--- src/rtl/eth_pkg.sv ---
// Shared constants, state encoding and frame-geometry helper for the local frame builder.
package eth_pkg;

   localparam int unsigned ETH_HDR_BYTES   = 14;
   localparam int unsigned ETH_MIN_PAYLOAD = 46;
   localparam int unsigned ETH_MAX_PAYLOAD = 1500;

   localparam int unsigned LEN_W  = 11;
   localparam int unsigned WCNT_W = 9;
   localparam int unsigned DATA_W = 32;
   localparam int unsigned HALF_W = 16;
   localparam int unsigned MOD_W  = 2;
   localparam int unsigned MAC_W  = 48;

   typedef enum logic [2:0] {
      IDLE,
      HDR,
      SPLICE,
      BODY,
      PAD,
      DONE
   } eth_state_e;

   typedef struct packed {
      logic [WCNT_W-1:0] words;
      logic [MOD_W-1:0]  mod;
   } frame_geom_t;

   // Word count and EOP empty-byte count for a frame of 'total' bytes.
   function automatic frame_geom_t frame_geom(input logic [LEN_W-1:0] total);
      frame_geom_t g;
      logic [LEN_W:0] rounded;
      rounded = {1'b0, total} + (LEN_W+1)'(3);
      g.words = WCNT_W'(rounded >> 2);
      g.mod   = ~total[1:0] + 2'd1;
      return g;
   endfunction

endpackage

--- src/rtl/eth_tx_align.sv ---
// Half-word realignment: carries the low half of each payload word into the next frame word.
module eth_tx_align
   import eth_pkg::*;
(
   input  logic              clk,
   input  logic              rst_n,
   input  logic              clear,
   input  logic              adv,
   input  logic              use_pl,
   input  logic              splice,
   input  logic [HALF_W-1:0] ethertype,
   input  logic [DATA_W-1:0] pl_word,
   output logic [DATA_W-1:0] body_word
);

   logic [HALF_W-1:0] hold;

   // Hold empties to zero on any word that does not consume payload, feeding the pad.
   always_ff @(posedge clk or negedge rst_n) begin
      if (!rst_n) begin
         hold <= '0;
      end else if (clear) begin
         hold <= '0;
      end else if (adv) begin
         hold <= use_pl ? pl_word[HALF_W-1:0] : '0;
      end
   end

   always_comb begin
      body_word = '0;
      body_word[DATA_W-1:HALF_W] = splice ? ethertype : hold;
      body_word[HALF_W-1:0]      = use_pl ? pl_word[DATA_W-1:HALF_W] : '0;
   end

endmodule

--- src/rtl/eth_frame_tx.sv ---
// Builds header + payload + zero-pad Ethernet frames as a 32-bit SOP/EOP/mod word stream.
module eth_frame_tx
   import eth_pkg::*;
(
   input  logic              clk,
   input  logic              rst_n,
   input  logic              i_start,
   input  logic [MAC_W-1:0]  i_dst_mac,
   input  logic [MAC_W-1:0]  i_src_mac,
   input  logic [HALF_W-1:0] i_ethertype,
   input  logic [LEN_W-1:0]  i_len,
   input  logic [DATA_W-1:0] i_pl_data,
   input  logic              i_pl_vld,
   output logic              o_pl_rdy,
   output logic [DATA_W-1:0] o_tx_data,
   output logic [MOD_W-1:0]  o_tx_mod,
   output logic              o_tx_sop,
   output logic              o_tx_eop,
   output logic              o_tx_vld,
   input  logic              i_tx_rdy,
   output logic              o_busy,
   output logic              o_done,
   output logic              o_err
);

   eth_state_e        state;
   logic [MAC_W-1:0]  dst;
   logic [MAC_W-1:0]  src;
   logic [HALF_W-1:0] etype;
   logic [WCNT_W-1:0] wcnt;
   logic [WCNT_W-1:0] last_w;
   logic [WCNT_W-1:0] pl_left;
   logic [MOD_W-1:0]  eop_mod;
   logic [2:0]        last_bytes;
   logic              err_q;

   logic              active;
   logic              need_pl;
   logic              avail;
   logic              xfer;
   logic              is_last;
   logic [LEN_W-1:0]  total;
   frame_geom_t       geom;
   logic [DATA_W-1:0] pl_masked;
   logic [DATA_W-1:0] body_word;

   assign active  = (state == HDR) || (state == SPLICE) || (state == BODY) || (state == PAD);
   assign need_pl = ((state == SPLICE) || (state == BODY)) && (pl_left != '0);
   assign avail   = active && (!need_pl || i_pl_vld);
   assign xfer    = avail && i_tx_rdy;
   assign is_last = (wcnt == last_w);

   assign o_tx_vld = xfer;
   assign o_pl_rdy = need_pl && i_tx_rdy;
   assign o_tx_sop = xfer && (state == HDR) && (wcnt == '0);
   assign o_tx_eop = xfer && is_last;
   assign o_tx_mod = o_tx_eop ? eop_mod : '0;
   assign o_busy   = (state != IDLE);
   assign o_done   = (state == DONE);
   assign o_err    = err_q;

   always_comb begin
      total = LEN_W'(ETH_HDR_BYTES) +
              ((i_len < LEN_W'(ETH_MIN_PAYLOAD)) ? LEN_W'(ETH_MIN_PAYLOAD) : i_len);
      geom  = frame_geom(total);
   end

   // Bytes past i_len in the final payload word become zero, merging into the pad.
   always_comb begin
      pl_masked = i_pl_data;
      if (pl_left == WCNT_W'(1)) begin
         for (int i = 1; i < 4; i++) begin
            if (3'(i) >= last_bytes) pl_masked[DATA_W-1-8*i -: 8] = 8'h00;
         end
      end
   end

   always_comb begin
      o_tx_data = '0;
      case (state)
         HDR: begin
            case (wcnt[1:0])
               2'd0:    o_tx_data = dst[47:16];
               2'd1:    o_tx_data = {dst[15:0], src[47:32]};
               default: o_tx_data = src[31:0];
            endcase
         end
         SPLICE, BODY, PAD: o_tx_data = body_word;
         default:           o_tx_data = '0;
      endcase
   end

   eth_tx_align u_align (
      .clk       (clk),
      .rst_n     (rst_n),
      .clear     (state == IDLE),
      .adv       (xfer),
      .use_pl    (need_pl),
      .splice    (state == SPLICE),
      .ethertype (etype),
      .pl_word   (pl_masked),
      .body_word (body_word)
   );

   // Frame sequencer: latches the request, walks header/splice/body/pad, one word per transfer.
   always_ff @(posedge clk or negedge rst_n) begin
      if (!rst_n) begin
         state      <= IDLE;
         dst        <= '0;
         src        <= '0;
         etype      <= '0;
         wcnt       <= '0;
         last_w     <= '0;
         pl_left    <= '0;
         eop_mod    <= '0;
         last_bytes <= '0;
         err_q      <= 1'b0;
      end else begin
         err_q <= 1'b0;
         case (state)
            IDLE: begin
               if (i_start) begin
                  if (i_len <= LEN_W'(ETH_MAX_PAYLOAD)) begin
                     dst        <= i_dst_mac;
                     src        <= i_src_mac;
                     etype      <= i_ethertype;
                     wcnt       <= '0;
                     last_w     <= geom.words - WCNT_W'(1);
                     eop_mod    <= geom.mod;
                     pl_left    <= WCNT_W'((i_len + LEN_W'(3)) >> 2);
                     last_bytes <= (i_len[1:0] == 2'd0) ? 3'd4 : {1'b0, i_len[1:0]};
                     state      <= HDR;
                  end else begin
                     err_q <= 1'b1;
                  end
               end
            end
            HDR: begin
               if (xfer) begin
                  wcnt <= wcnt + WCNT_W'(1);
                  if (wcnt == WCNT_W'(2)) state <= SPLICE;
               end
            end
            SPLICE, BODY, PAD: begin
               if (xfer) begin
                  wcnt <= wcnt + WCNT_W'(1);
                  if (need_pl) pl_left <= pl_left - WCNT_W'(1);
                  if (is_last) state <= DONE;
                  else if (need_pl && (pl_left != WCNT_W'(1))) state <= BODY;
                  else state <= PAD;
               end
            end
            DONE: begin
               wcnt  <= '0;
               state <= IDLE;
            end
            default: state <= IDLE;
         endcase
      end
   end

endmodule

--- config.mk ---
export PLATFORM = asap7
export DESIGN_NAME = eth_frame_tx
export DESIGN_NICKNAME = d
export VERILOG_FILES = /design/src/rtl/eth_pkg.sv /design/src/rtl/eth_tx_align.sv /design/src/rtl/eth_frame_tx.sv
export SDC_FILE = /design/constraint.sdc
export NUM_CORES = 1
export LEC_CHECK = 0
export BUFFER_PORTS_ARGS = -buffer_cell BUFx2_ASAP7_75t_R
export CELL_PAD_IN_SITES_DETAIL_PLACEMENT = 0
export CELL_PAD_IN_SITES_GLOBAL_PLACEMENT = 1
export CORE_MARGIN = 2
export CORE_UTILIZATION = 45
export CORNER = TC
export CTS_CLUSTER_DIAMETER = 30
export CTS_CLUSTER_SIZE = 20
export DETAILED_ROUTE_END_ITERATION = 8
export PLACE_DENSITY_LB_ADDON = 0.1
export SETUP_SLACK_MARGIN = 15.0
export SYNTH_ARGS = -nofsm -noshare
export SYNTH_HDL_FRONTEND = slang
export SYNTH_HIERARCHICAL = 1
export SYNTH_MINIMUM_KEEP_SIZE = 0
export SYNTH_SLANG_ARGS = --single-unit
--- constraint.sdc ---
# times in ps, capacitances in fF
create_clock -name clk -period 460 [get_ports clk]
set_input_delay 23 -clock clk [delete_from_list [all_inputs] [get_ports clk]]
set_output_delay 23 -clock clk [all_outputs]
set_load 3 [all_outputs]
Word level (Yosys, flattened, before mapping). Index checks and enable logic that the tools add are counted.

Add/sub/neg operators: 7. $lt $le $gt $ge: 5. Equal/unequal tests: 17. Muxes and demuxes: 34. Bitwise gates (word level): 1. Reduce and logical (&&, ||, !) cells: 29.

Operator list (number): $pmux 32 s2 (2); $mux 16 (5); $mux 9 (7); $pmux 9 s3 (1); $mux 24 (1); $mux 3 (8); $mux 8 (3); $add 11x2->11 const B (2); $pmux 9 s2 (1); $sub 9x1->9 const B (2); $add 4x11->11 const A (1); $le 11x11->1 const B (1); $lt 11x6->1 const B (1); $mux 11 (1); $ne 2x2->1 const B (5); $reduce_and 5->1 (2); $add 9x1->9 const B (1); $eq 9x1->1 const B (1); $eq 9x2->1 const B (1); $eq 9x9->1 (1); $logic_not 9->1 (1); $ne 9x1->1 const B (1); $pmux 3 s3 (1); $reduce_bool 9->1 (1); 22 further kinds (42).

Flip-flop bits (word level): 164. Input port bits: 160. Output and inout port bits: 41. Word-level logic and storage cells: 104.

Longest topological paths before layout. Gate-level depths: netlist (run 1).

Word-level depth: 9. Depth in mapped cells: 11. Gate-level depth less buffers: 8.

Cells and area by module. The synthesis (run 1) kept the hierarchy.

Modules (own cells, without submodules): eth_frame_tx (instances 1, cells each 956, area each 129.908 sq um, sequential area each 56.104 sq um); eth_tx_align (instances 1, cells each 124, area each 15.863 sq um, sequential area each 6.065 sq um).

Worst setup path after synthesis (run 1). OpenSTA, ideal clock, no wires.

Path kind: register -> register. Start point: register state[1]. End point: register u_align.hold[0]. Arrival: 380.2 ps. Data required time: 441.2 ps. Setup slack: 61.0 ps. Cell stages (with the launch flop): 12. Clock period less this slack: 399.0 ps. Cells stage by stage: DFFASRHQNx1 > BUFx2 > INVx1 > NAND2x1 > OA21x2 > BUFx2 > NAND2x1 > NAND2x1 > INVx1 > BUFx4f > NOR2x1 > OA21x2.

Longest elaborated chain between the ends: 8. Elaborated cells between the ends (all ways): 18. Those cells by class: 4 x eq/ne; 3 x mux; 11 x reduce/logical.

RTL lines: start: declaration (line eth_frame_tx.sv:26) `eth_state_e state;`; start signal: assignment (line eth_frame_tx.sv:108) `state <= IDLE;`; start signal: assignment (line eth_frame_tx.sv:132) `state <= HDR;`; start signal: assignment (line eth_frame_tx.sv:141) `if (wcnt == WCNT_W'(2)) state <= SPLICE;`; $eq 3x2->1 (line eth_frame_tx.sv:47, eth_frame_tx.sv:48); $logic_or 1x1->1 (line eth_frame_tx.sv:48) `assign need_pl = ((state == SPLICE) || (state == BODY)) && (pl_left != '0);`; $logic_and 1x1->1 (line eth_frame_tx.sv:48); $logic_not 1->1 (line eth_frame_tx.sv:49) `assign avail = active && (!need_pl || i_pl_vld);`; $logic_or 1x1->1 (line eth_frame_tx.sv:49); $logic_and 1x1->1 * (line eth_frame_tx.sv:49); $logic_and 1x1->1 * (line eth_frame_tx.sv:50) `assign xfer = avail && i_tx_rdy;`; named net o_tx_vld (line eth_frame_tx.sv:19) `output logic o_tx_vld,`; $reduce_bool 2->1 (no line) *; end signal: assignment (line eth_tx_align.sv:25) `hold <= use_pl ? pl_word[HALF_W-1:0] : '0;`; end: declaration (line eth_tx_align.sv:16) `logic [HALF_W-1:0] hold;`.

The timed path passes the listed nets; every way through them passes the cells marked *. The select of a mux whose other input is x is not followed. A chain may end at the register's enable or synchronous reset.

Worst setup path in the final report (run 1).
Start point: register state[1]. End point: output o_tx_data[21].

Longest elaborated chain between the ends: 3. Elaborated cells between the ends (all ways): 7. Those cells by class: 4 x eq/ne; 2 x mux; 1 x reduce/logical.

RTL lines: $eq 3x2->1 (tied with other cells) (line eth_frame_tx.sv:80) `case (state)`; $reduce_or 3->1 or $mux 16 (tied branches) (line eth_frame_tx.sv:80, eth_tx_align.sv:31); $pmux 32 s2 * (line eth_frame_tx.sv:80); end: declaration (line eth_frame_tx.sv:15) `output logic [DATA_W-1:0] o_tx_data,`.

Every way passes the cells marked *; elsewhere a longest branch is shown, timed or not.

==> flow_metrics.env, run 1 <==
export IMPL_status="complete, no violations"
export IMPL_pre_cts_ws_ps=73.2
export IMPL_fillers=1812
export IMPL_cp_num_buf_inv=3
export IMPL_hold_viol_final=0
export IMPL_required_ps=437
export IMPL_synth_most_common_cell="AO21x1"
export IMPL_worstSkewPairLatency_ps=88
export IMPL_slowest_stage="DFFASRHQNx1"
export IMPL_hold_path_class="in -> reg"
export IMPL_h_tree_depth=4
export IMPL_cpPeakStageDelay_ps=83
export IMPL_synth_area_um2=146
export IMPL_hold_depth=4
export IMPL_setup_worst_path_end_class="output port"
export IMPL_drtPass1Iterations=4
export IMPL_synth_adder_area_share_pct=0.0900
export IMPL_post_route_min_period_ps=438
export IMPL_netlist_top_cells_count="229 x AO21x1, 172 x NOR2x1, 164 x DFFASRHQNx1"
export IMPL_start_util_pct=45.6
export IMPL_ant_nets=0
export IMPL_fmax_mhz=2280
export IMPL_synth_compound_area_share_pct=24.1
export IMPL_grt_pass1_vias=11500
export IMPL_synth_comb_area_leader="compound AO/OA/AOI/OAI gates"
export IMPL_setup_slack_ps=22.0
export IMPL_place_detailed_hpwl_um=3010
export IMPL_syn_to_final_growth_pct=38.8
export IMPL_finalSetupTns_ps=0
export IMPL_track_usage_pct=10.5
export IMPL_drive_gt1_share_pct=44.3
export IMPL_slew_headroom_pct=32.2
export IMPL_grt_max_degree=70
export IMPL_routed_via_count=12900
export IMPL_cts_tree="built"
export IMPL_io_buffers=200
export IMPL_synth_top_area_cell="DFFASRHQNx1"
export IMPL_power_density_nw_per_um2=13100
export IMPL_boundaryPins=201
export IMPL_cts_root_buf="BUFx4"
export IMPL_finalWirelength_um=4330
export IMPL_fp_row_count=66
export IMPL_yosys_area_share_simple_pct=22.8
export IMPL_wl_per_cell_um=2.24
export IMPL_timing_rr_start="state[1]"
export IMPL_grt_pass1_wl_um=6380
export IMPL_p_leak_nw=150
export IMPL_cts_buffer_depth=2
export IMPL_yosys_warnings=33
export IMPL_clock_sinks=164
export IMPL_rsz0062_at_grt="yes"
export IMPL_cts_buffers=17
export IMPL_worstReg2RegEnd="src[36]"
export IMPL_hold_start="i_len[0]"
export IMPL_finalCritPeriodShare_pct=95.2
export IMPL_dieWidth_um=22.0
export IMPL_path_class="reg -> out"
export IMPL_core_um2=319
export IMPL_placed_cells=1517
export IMPL_grt_ovfl_total=0
export IMPL_crit_arrival_ps=415
export IMPL_async_reset_ff_share_pct=100
export IMPL_min_delay_worst_endpoint="last_bytes[2]"
export IMPL_worst_slew_pin_slew_ps=217
export IMPL_setup_violations=0
export IMPL_skew_ps=5.79
export IMPL_synth_cell_type_count=40
export IMPL_dr_first_iter_drc_count=293
export IMPL_place_congestion=0.566
export IMPL_synth_area_top_cells="DFFASRHQNx1 43%, AO21x1 14%, NOR2x1 10%"
export IMPL_clk_pin_slew_ps=19
export IMPL_final_core_util_pct=63.3
export IMPL_synth_seq_cells=164
export IMPL_syn_inst=1080
export IMPL_cp_top_family="buffers and inverters"
export IMPL_vias_per_cell=6.66
export IMPL_startpoint_type="flip-flop"
export IMPL_synth_top_area_share_pct=42.6
export IMPL_dieArea_um2=484
export IMPL_synth_yosys_seq_area_share_pct=42.6
export IMPL_instances_no_fill=1937
export IMPL_nNetsFinal=1952
export IMPL_diodes=0
export IMPL_drc=0
export IMPL_yosys_area_share_xor_xnor_pct=3.41
export IMPL_ff2ff_path_depth=8
export IMPL_rrSetupSlack_ps=74
export IMPL_cp_cell_sequence="INVx1 > NAND2x1 > OAI21x1 > BUFx3 > AO22x1 > BUFx2"
export IMPL_synth_ff_type="DFFASRHQNx1"
export IMPL_peakVddDrop_uv=4100
export IMPL_fp_dieH_um=22.0
export IMPL_avgSynthCellArea_um2=0.135
export IMPL_cp_max_fo=32
export IMPL_cap_violations=0
export IMPL_maxSlewViolCount=0
-- layout make-up --
| class | instances | area [µm²] | area share, % |
|---|---|---|---|
| Sequential cell | 164 | 62.2 | 30.7 |
| Tap cell | 132 | 3.85 | 1.90 |
| Inverter | 74 | 3.25 | 1.61 |
| Timing Repair Buffer | 614 | 46.1 | 22.8 |
| Clock inverter | 14 | 2.64 | 1.30 |
| Tie cell | 164 | 7.17 | 3.55 |
| Multi-Input combinational cell | 757 | 73.6 | 36.4 |
| Clock buffer | 18 | 3.54 | 1.75 |
-- layout by cell type, fill, tap and decap left out, drive strengths merged --
| cell | instances |
|---|---|
| OAI21 | 14 |
| OR4 | 6 |
| AND3 | 86 |
| OA21 | 41 |
| AOI211 | 1 |
| AO21 | 230 |
| OA211 | 5 |
| OAI22 | 3 |
| OR2 | 7 |
| AND4 | 8 |
| INV | 83 |
| AOI21 | 11 |
| AO31 | 2 |
| BUF | 632 |
| NAND3 | 2 |
| AO221 | 1 |
| XOR2 | 17 |
| XNOR2 | 14 |
| CKINVDC | 5 |
| MAJ | 1 |
| TIEHI | 164 |
| AND5 | 4 |
| NOR2 | 172 |
| OA31 | 2 |
| OR3 | 12 |
| AND2 | 54 |
| NAND2 | 21 |
| OR5 | 1 |
| DFFASRHQN | 164 |
| AO32 | 6 |
| AO22 | 32 |
| AO211 | 2 |
| AOI22 | 2 |
-- kinds of logic (layout without fill, tap and decap cells) --
kind of cell	Yosys count	count (layout)
buffers and inverters	157	720
DFF	164	164
other	2	164
xor gates and xnor gates	31	31
adders and majority gates	1	1
and+or+nand+nor	373	373
AOI/OAI and AO/OA	352	352
-- repair_timing --
| item | in CTS | in global routing |
|---|---|---|
| pin swaps | 0 | 1 |
| setup buffers | 6 | 8 |
| endpoints found under the hold margin | 206 | 43 |
| cloned | 0 | 0 |
| endpoints found under the setup margin | 20 | 28 |
| hold buffers | 314 | 60 |
-- where the power goes --
part	internal, W	switching, W
logic	0.000716	0.000702
registers	0.000689	0.000161
clock network	0.000181	0.000198
total	0.00159	0.00106
-- state kept, by name, indices dropped and copies added, names as in the netlist --
| name | cells |
|---|---|
| eop_mod | 2 |
| o_err | 1 |
| wcnt | 9 |
| dst | 48 |
| last_bytes | 3 |
| etype | 16 |
| state | 3 |
| pl_left | 9 |
| u_align/hold | 16 |
| src | 48 |
| last_w | 9 |
-- metrics by stage --
step	area [µm²]	total power, W	hold WS [ps]
floorplan	153	0.00188	1.84
global placement	167	0.00208	47.6
detailed placement	167	0.00208	47.8
CTS	197	0.00262	-34.4
global route	202	0.00274	0.0366
finish	202	0.00265	3.03
-- worst max-delay path by stage --
| stage | start | endpoint | slack, ps | cells after the start |
|---|---|---|---|---|
| floorplan | state[1] | u_align/hold[0] | 61 | 11 |
| global placement | state[2] | o_tx_mod[1] | 77 | 8 |
| detailed placement | state[1] | o_tx_mod[1] | 73 | 9 |
| CTS | pl_left[1] | o_tx_data[1] | 17 | 7 |
| global route | state[1] | o_tx_data[22] | 4 | 6 |
| finish | state[1] | o_tx_data[21] | 22 | 6 |
-- worst min-delay path: cells and delay by family --
family	cells	cell delay (ps)
AOI/OAI and AO/OA	1	24
buffers and inverters	2	40
and+or+nand+nor	1	18
-- layer usage --
layer  GRT usage, %  vias to the layer above  routed length (µm)
M1                -                     4911                   -
M2             22.7                     6967                1500
M3             22.0                      881                2180
M4             3.34                      145                 461
M5             2.92                        2                 188
M6                0                        0                   0
M7                0                        -                   0
Note: power is estimated with default switching activity, not from simulation.
==> run 2, diff against run 1 <==
==> constraint.sdc (replaced) <==
# times in ps, capacitances in fF
create_clock -name clk -period 480 [get_ports clk]
set_input_delay 24 -clock clk [delete_from_list [all_inputs] [get_ports clk]]
set_output_delay 24 -clock clk [all_outputs]
set_load 3 [all_outputs]
==> flow_metrics.env, run 2 (synthesis results as in run 1) <==
export IMPL_multiInputGateArea_um2=73.5
export IMPL_clock_sinks=164
export IMPL_status="complete, no violations"
export IMPL_grt_ovfl_total=0
export IMPL_regArea_um2=62.2
export IMPL_maxSlewViolCount=0
export IMPL_cp_max_fo=33
export IMPL_dieWidth_um=22.0
export IMPL_cap_violations=0
export IMPL_rrSetupSlack_ps=39
export IMPL_drc=0
export IMPL_dr_first_iter_drc_count=379
export IMPL_rsz0062_at_grt="no"
export IMPL_hold_depth=5
export IMPL_fp_dieH_um=22.0
export IMPL_peakVddDrop_uv=3800
export IMPL_startpoint_type="flip-flop"
export IMPL_clk_pin_slew_ps=16
export IMPL_instances_no_fill=1919
export IMPL_grt_max_degree=88
export IMPL_m2_length_um=1470
export IMPL_final_cell_mix="570 x BUFx2, 229 x AO21x1, 172 x NOR2x1"
export IMPL_cts_buffers=17
export IMPL_setup_violations=0
export IMPL_cts_root_buf="BUFx4"
export IMPL_final_core_util_pct=62.6
export IMPL_dr_wl_m4_um=419
export IMPL_crit_arrival_ps=426
export IMPL_ant_nets=0
export IMPL_hold_viol_final=0
export IMPL_p_leak_nw=147
export IMPL_h_tree_depth=4
export IMPL_boundaryPins=201
export IMPL_slew_headroom_pct=20.8
export IMPL_cts_buffer_depth=2
export IMPL_start_util_pct=45.6
export IMPL_drtPass1Iterations=4
export IMPL_ff2ff_path_depth=8
export IMPL_cts_tree="built"
export IMPL_fillers=1818
export IMPL_core_um2=319
export IMPL_placed_cells=1509
export IMPL_worst_slew_pin_slew_ps=254
export IMPL_place_detailed_hpwl_um=2910
export IMPL_place_congestion=0.585
export IMPL_fin_hold_ws_ps=6.34
export IMPL_fmax_mhz=2220
export IMPL_hold_path_class="in -> reg"
export IMPL_worstSkewPairLatency_ps=87
export IMPL_grt_pass1_vias=11500
export IMPL_path_class="reg -> out"
export IMPL_drive_gt1_share_pct=43.6
export IMPL_fp_row_count=66
export IMPL_top_regs="dst: 48 flops, src: 48 flops"
export IMPL_nNetsFinal=1934
export IMPL_wl_per_cell_um=2.20
export IMPL_routed_via_count=12800
export IMPL_track_usage_pct=10.2
export IMPL_io_buffers=200
export IMPL_setup_worst_path_end_class="output port"
export IMPL_dieArea_um2=484
export IMPL_finalCritPeriodShare_pct=93.9
export IMPL_vias_per_cell=6.65
export IMPL_required_ps=456
export IMPL_syn_to_final_growth_pct=37.1
export IMPL_diodes=0
export IMPL_top_layer_used="M7"
export IMPL_grt_pass1_wl_um=6240
export IMPL_layout_commonest_cell="BUFx2"
export IMPL_wl_m3_um=2130
export IMPL_finalWirelength_um=4210
export IMPL_post_route_min_period_ps=450
export IMPL_finalSetupTns_ps=0
export IMPL_power_density_nw_per_um2=12600
export IMPL_skew_ps=5.43
run 2: power by group:
group	switching [W]	internal [W]	total, W	leakage [nW]
sequential	0.000150	0.000661	0.000811	27.6
combinational	0.000662	0.000668	0.00133	112
clock	0.000163	0.000209	0.000372	7.81
run 2: timing repair:
action / in CTS / in global routing
hold buffers: 311 / 60
setup buffers: 3 / 4
resized for setup: 0 / 2
setup endpoints to repair: 5 / 18
hold endpoints to repair: 210 / 110
run 2: worst paths after layout:
kind | startpoint | to
max in group asynchronous | rst_n | state[2]
max reg2reg | state[1] | src[46]
max | pl_left[1] | o_tx_data[11]
min | i_dst_mac[23] | dst[23]
min in group asynchronous | rst_n | dst[30]
min reg2reg | last_w[1] | last_w[1]
run 2: critical path, cell delays in order, from the launching register on:
cell and delay (ps):
DFFASRHQNx1 80, AND4x2 60, AO211x2 40, INVx1 11, BUFx3 37, AND2x2 41, AO22x1 26, BUFx2 25
run 2: metrics by stage:
| stage | setup WS [ps] | power (W) | instance area [µm²] |
|---|---|---|---|
| floorplan | 81.0 | 0.00180 | 153 |
| global placement | 87.4 | 0.00198 | 167 |
| detailed placement | 83.0 | 0.00199 | 167 |
| CTS | 18.3 | 0.00249 | 195 |
| global route | 15.9 | 0.00260 | 200 |
| finish | 29.5 | 0.00251 | 200 |
run 2: routing by layer:
metal,vias to the layer above,track usage (%)
M4,141,3.01
M7,-,0.0582
M6,2,0.0127
M5,2,3.31
M2,6914,21.7
M3,826,21.3
M1,4875,-
run 2: area by class of cell:
cell class	count	share of cell area, %
Clock buffer	24	2.36
Clock inverter	8	0.460
Inverter	74	1.63
Multi-Input combinational cell	757	36.8
Sequential cell	164	31.1
Tap cell	132	1.93
Tie cell	164	3.59
Timing Repair Buffer	596	22.2
==> run 3, diff against run 2 <==
--- a/config.mk
+++ b/config.mk
@@ -9,13 +9,13 @@
 export CELL_PAD_IN_SITES_DETAIL_PLACEMENT = 0
 export CELL_PAD_IN_SITES_GLOBAL_PLACEMENT = 1
 export CORE_MARGIN = 2
-export CORE_UTILIZATION = 45
+export CORE_UTILIZATION = 31
 export CORNER = TC
 export CTS_CLUSTER_DIAMETER = 30
 export CTS_CLUSTER_SIZE = 20
 export DETAILED_ROUTE_END_ITERATION = 8
 export PLACE_DENSITY_LB_ADDON = 0.1
-export SETUP_SLACK_MARGIN = 15.0
+export RECOVER_POWER = 50
 export SYNTH_ARGS = -nofsm -noshare
 export SYNTH_HDL_FRONTEND = slang
 export SYNTH_HIERARCHICAL = 1
==> flow_metrics.env, run 3 (synthesis results as in run 1) <==
export IMPL_clk_pin_slew_ps=16
export IMPL_finalWirelength_um=4550
export IMPL_fmax_mhz=2170
export IMPL_slew_headroom_pct=28.4
export IMPL_hold_path_class="in -> reg"
export IMPL_cp_max_fo=8
export IMPL_setup_worst_path_end_class="output port"
export IMPL_power_density_nw_per_um2=13000
export IMPL_wl_per_cell_um=2.40
export IMPL_path_class="reg -> out"
export IMPL_maxSlewViolCount=0
export IMPL_worst_slew_pin_slew_ps=229
export IMPL_dpl_cell_area_um2=168
export IMPL_start_util_pct=31.6
export IMPL_final_cell_mix="526 x BUFx2, 229 x AO21x1, 172 x NOR2x1"
export IMPL_place_detailed_hpwl_um=3310
export IMPL_clock_sinks=164
export IMPL_cap_violations=0
export IMPL_grt_ovfl_total=0
export IMPL_ff2ff_path_depth=9
export IMPL_startpoint_type="flip-flop"
export IMPL_status="complete, no violations"
export IMPL_hold_viol_final=0
export IMPL_grt_max_degree=57
export IMPL_required_ps=456
export IMPL_cts_buffer_depth=2
export IMPL_cts_root_buf="BUFx8"
export IMPL_cts_tree="built"
export IMPL_diodes=0
export IMPL_worstReg2RegEnd="src[17]"
export IMPL_crit_arrival_ps=437
export IMPL_boundaryPins=201
export IMPL_p_leak_nw=144
export IMPL_rsz0062_at_grt="no"
export IMPL_routed_via_count=12400
export IMPL_place_congestion=0.543
export IMPL_hold_depth=4
export IMPL_fillers=2547
export IMPL_dieWidth_um=25.7
export IMPL_skew_ps=7.75
export IMPL_finalCritPeriodShare_pct=96.1
export IMPL_fp_row_count=79
export IMPL_drtPass1Iterations=4
export IMPL_finalInstanceArea_um2=198
export IMPL_vias_per_cell=6.52
export IMPL_dr_first_iter_drc_count=284
export IMPL_min_delay_worst_endpoint="pl_left[6]"
export IMPL_top_regs="dst: 48 flops, src: 48 flops"
export IMPL_timing_rr_start="state[2]"
export IMPL_post_route_min_period_ps=461
export IMPL_fp_dieH_um=25.7
export IMPL_setup_violations=0
export IMPL_finalSetupTns_ps=0
export IMPL_cts_buffers=17
export IMPL_peakVddDrop_uv=4540
export IMPL_worstSkewPairLatency_ps=83
export IMPL_dieArea_um2=660
export IMPL_io_buffers=200
export IMPL_track_usage_pct=8.21
export IMPL_ant_nets=0
export IMPL_layout_commonest_cell="BUFx2"
export IMPL_drive_gt1_share_pct=41.8
export IMPL_nNetsFinal=1884
export IMPL_core_um2=461
export IMPL_syn_to_final_growth_pct=35.7
export IMPL_drc=0
export IMPL_grt_pass1_wl_um=6790
export IMPL_grt_pass1_vias=11500
export IMPL_rrSetupSlack_ps=53
export IMPL_h_tree_depth=4
export IMPL_hold_start="i_pl_vld"
==> run 3: changes by cell type in the layout (fill, tap and decap cells not counted), sizes merged <==
cell / change
CKINVDC: -1
INV: +1
BUF: -51
==> run 3: cell type report <==
cell class                      instances  area (µm²)  share of cell area (%)
Clock inverter                          8       0.612                   0.310
Timing Repair Buffer                  546        40.5                    20.5
Clock buffer                           23        6.08                    3.07
Tie cell                              164        7.17                    3.63
Multi-Input combinational cell        757        73.5                    37.1
Sequential cell                       164        62.2                    31.4
Tap cell                              158        4.61                    2.33
Inverter                               74        3.24                    1.64
==> run 3: worst max-delay path by stage <==
stage	cells after the start	to	from
final	8	o_tx_data[6]	pl_left[4]
after global routing	8	o_tx_data[7]	pl_left[4]
after CTS	9	o_tx_mod[1]	state[1]
after detailed placement	10	last_w[8]	i_len[2]
after global placement	10	last_w[8]	i_len[2]
after floorplan	11	u_align/hold[0]	state[1]
==> run 3: timing repair <==
| action | 4_1_cts | 5_1_grt |
|---|---|---|
| gates resized for setup | 0 | 0 |
| endpoints found under the hold margin | 204 | 1 |
| hold buffers | 316 | 1 |
| endpoints found under the setup margin | 2 | 3 |
| setup buffers | 1 | 1 |
==> run 3: routing by layer <==
metal	part of all wire [%]	wire length (µm)	up-vias	track usage, %
M6	0	0	0	0
M2	40	1810	6902	18.0
M4	6.7	306	126	2.69
M1	-	-	4774	-
M5	3.7	168	0	2.51
M7	0	0	-	0
M3	50	2260	554	16.8
==> run 3: worst max-delay path: stages (launching register included) <==
cell         delay (ps)
DFFASRHQNx1          82
AND5x1               54
AND5x1               50
AND2x2               29
NAND2x1              29
AND2x2               34
AND2x2               19
AO22x1               26
BUFx2                25
==> run 3: through the flow <==
step / cells / hold WS (ps) / util [%] / setup WS, ps / total power [W]
CTS: 1892 / 0.496 / 42.9 / 4.77 / 0.00259
floorplan: 1242 / 2.84 / - / 81.0 / 0.00180
global placement: 1544 / 48.7 / 36.5 / 89.7 / 0.00201
detailed placement: 1544 / 48.6 / 36.5 / 84.3 / 0.00201
global route: 1894 / 2.79 / 42.9 / 0.632 / 0.00268
finish: 1894 / 4.97 / 42.9 / 18.6 / 0.00257
==> run 3: where the power goes <==
group          switching [W]  internal (W)
registers           0.000155      0.000663
clock network       0.000177      0.000270
logic               0.000654      0.000655
total               0.000987       0.00159
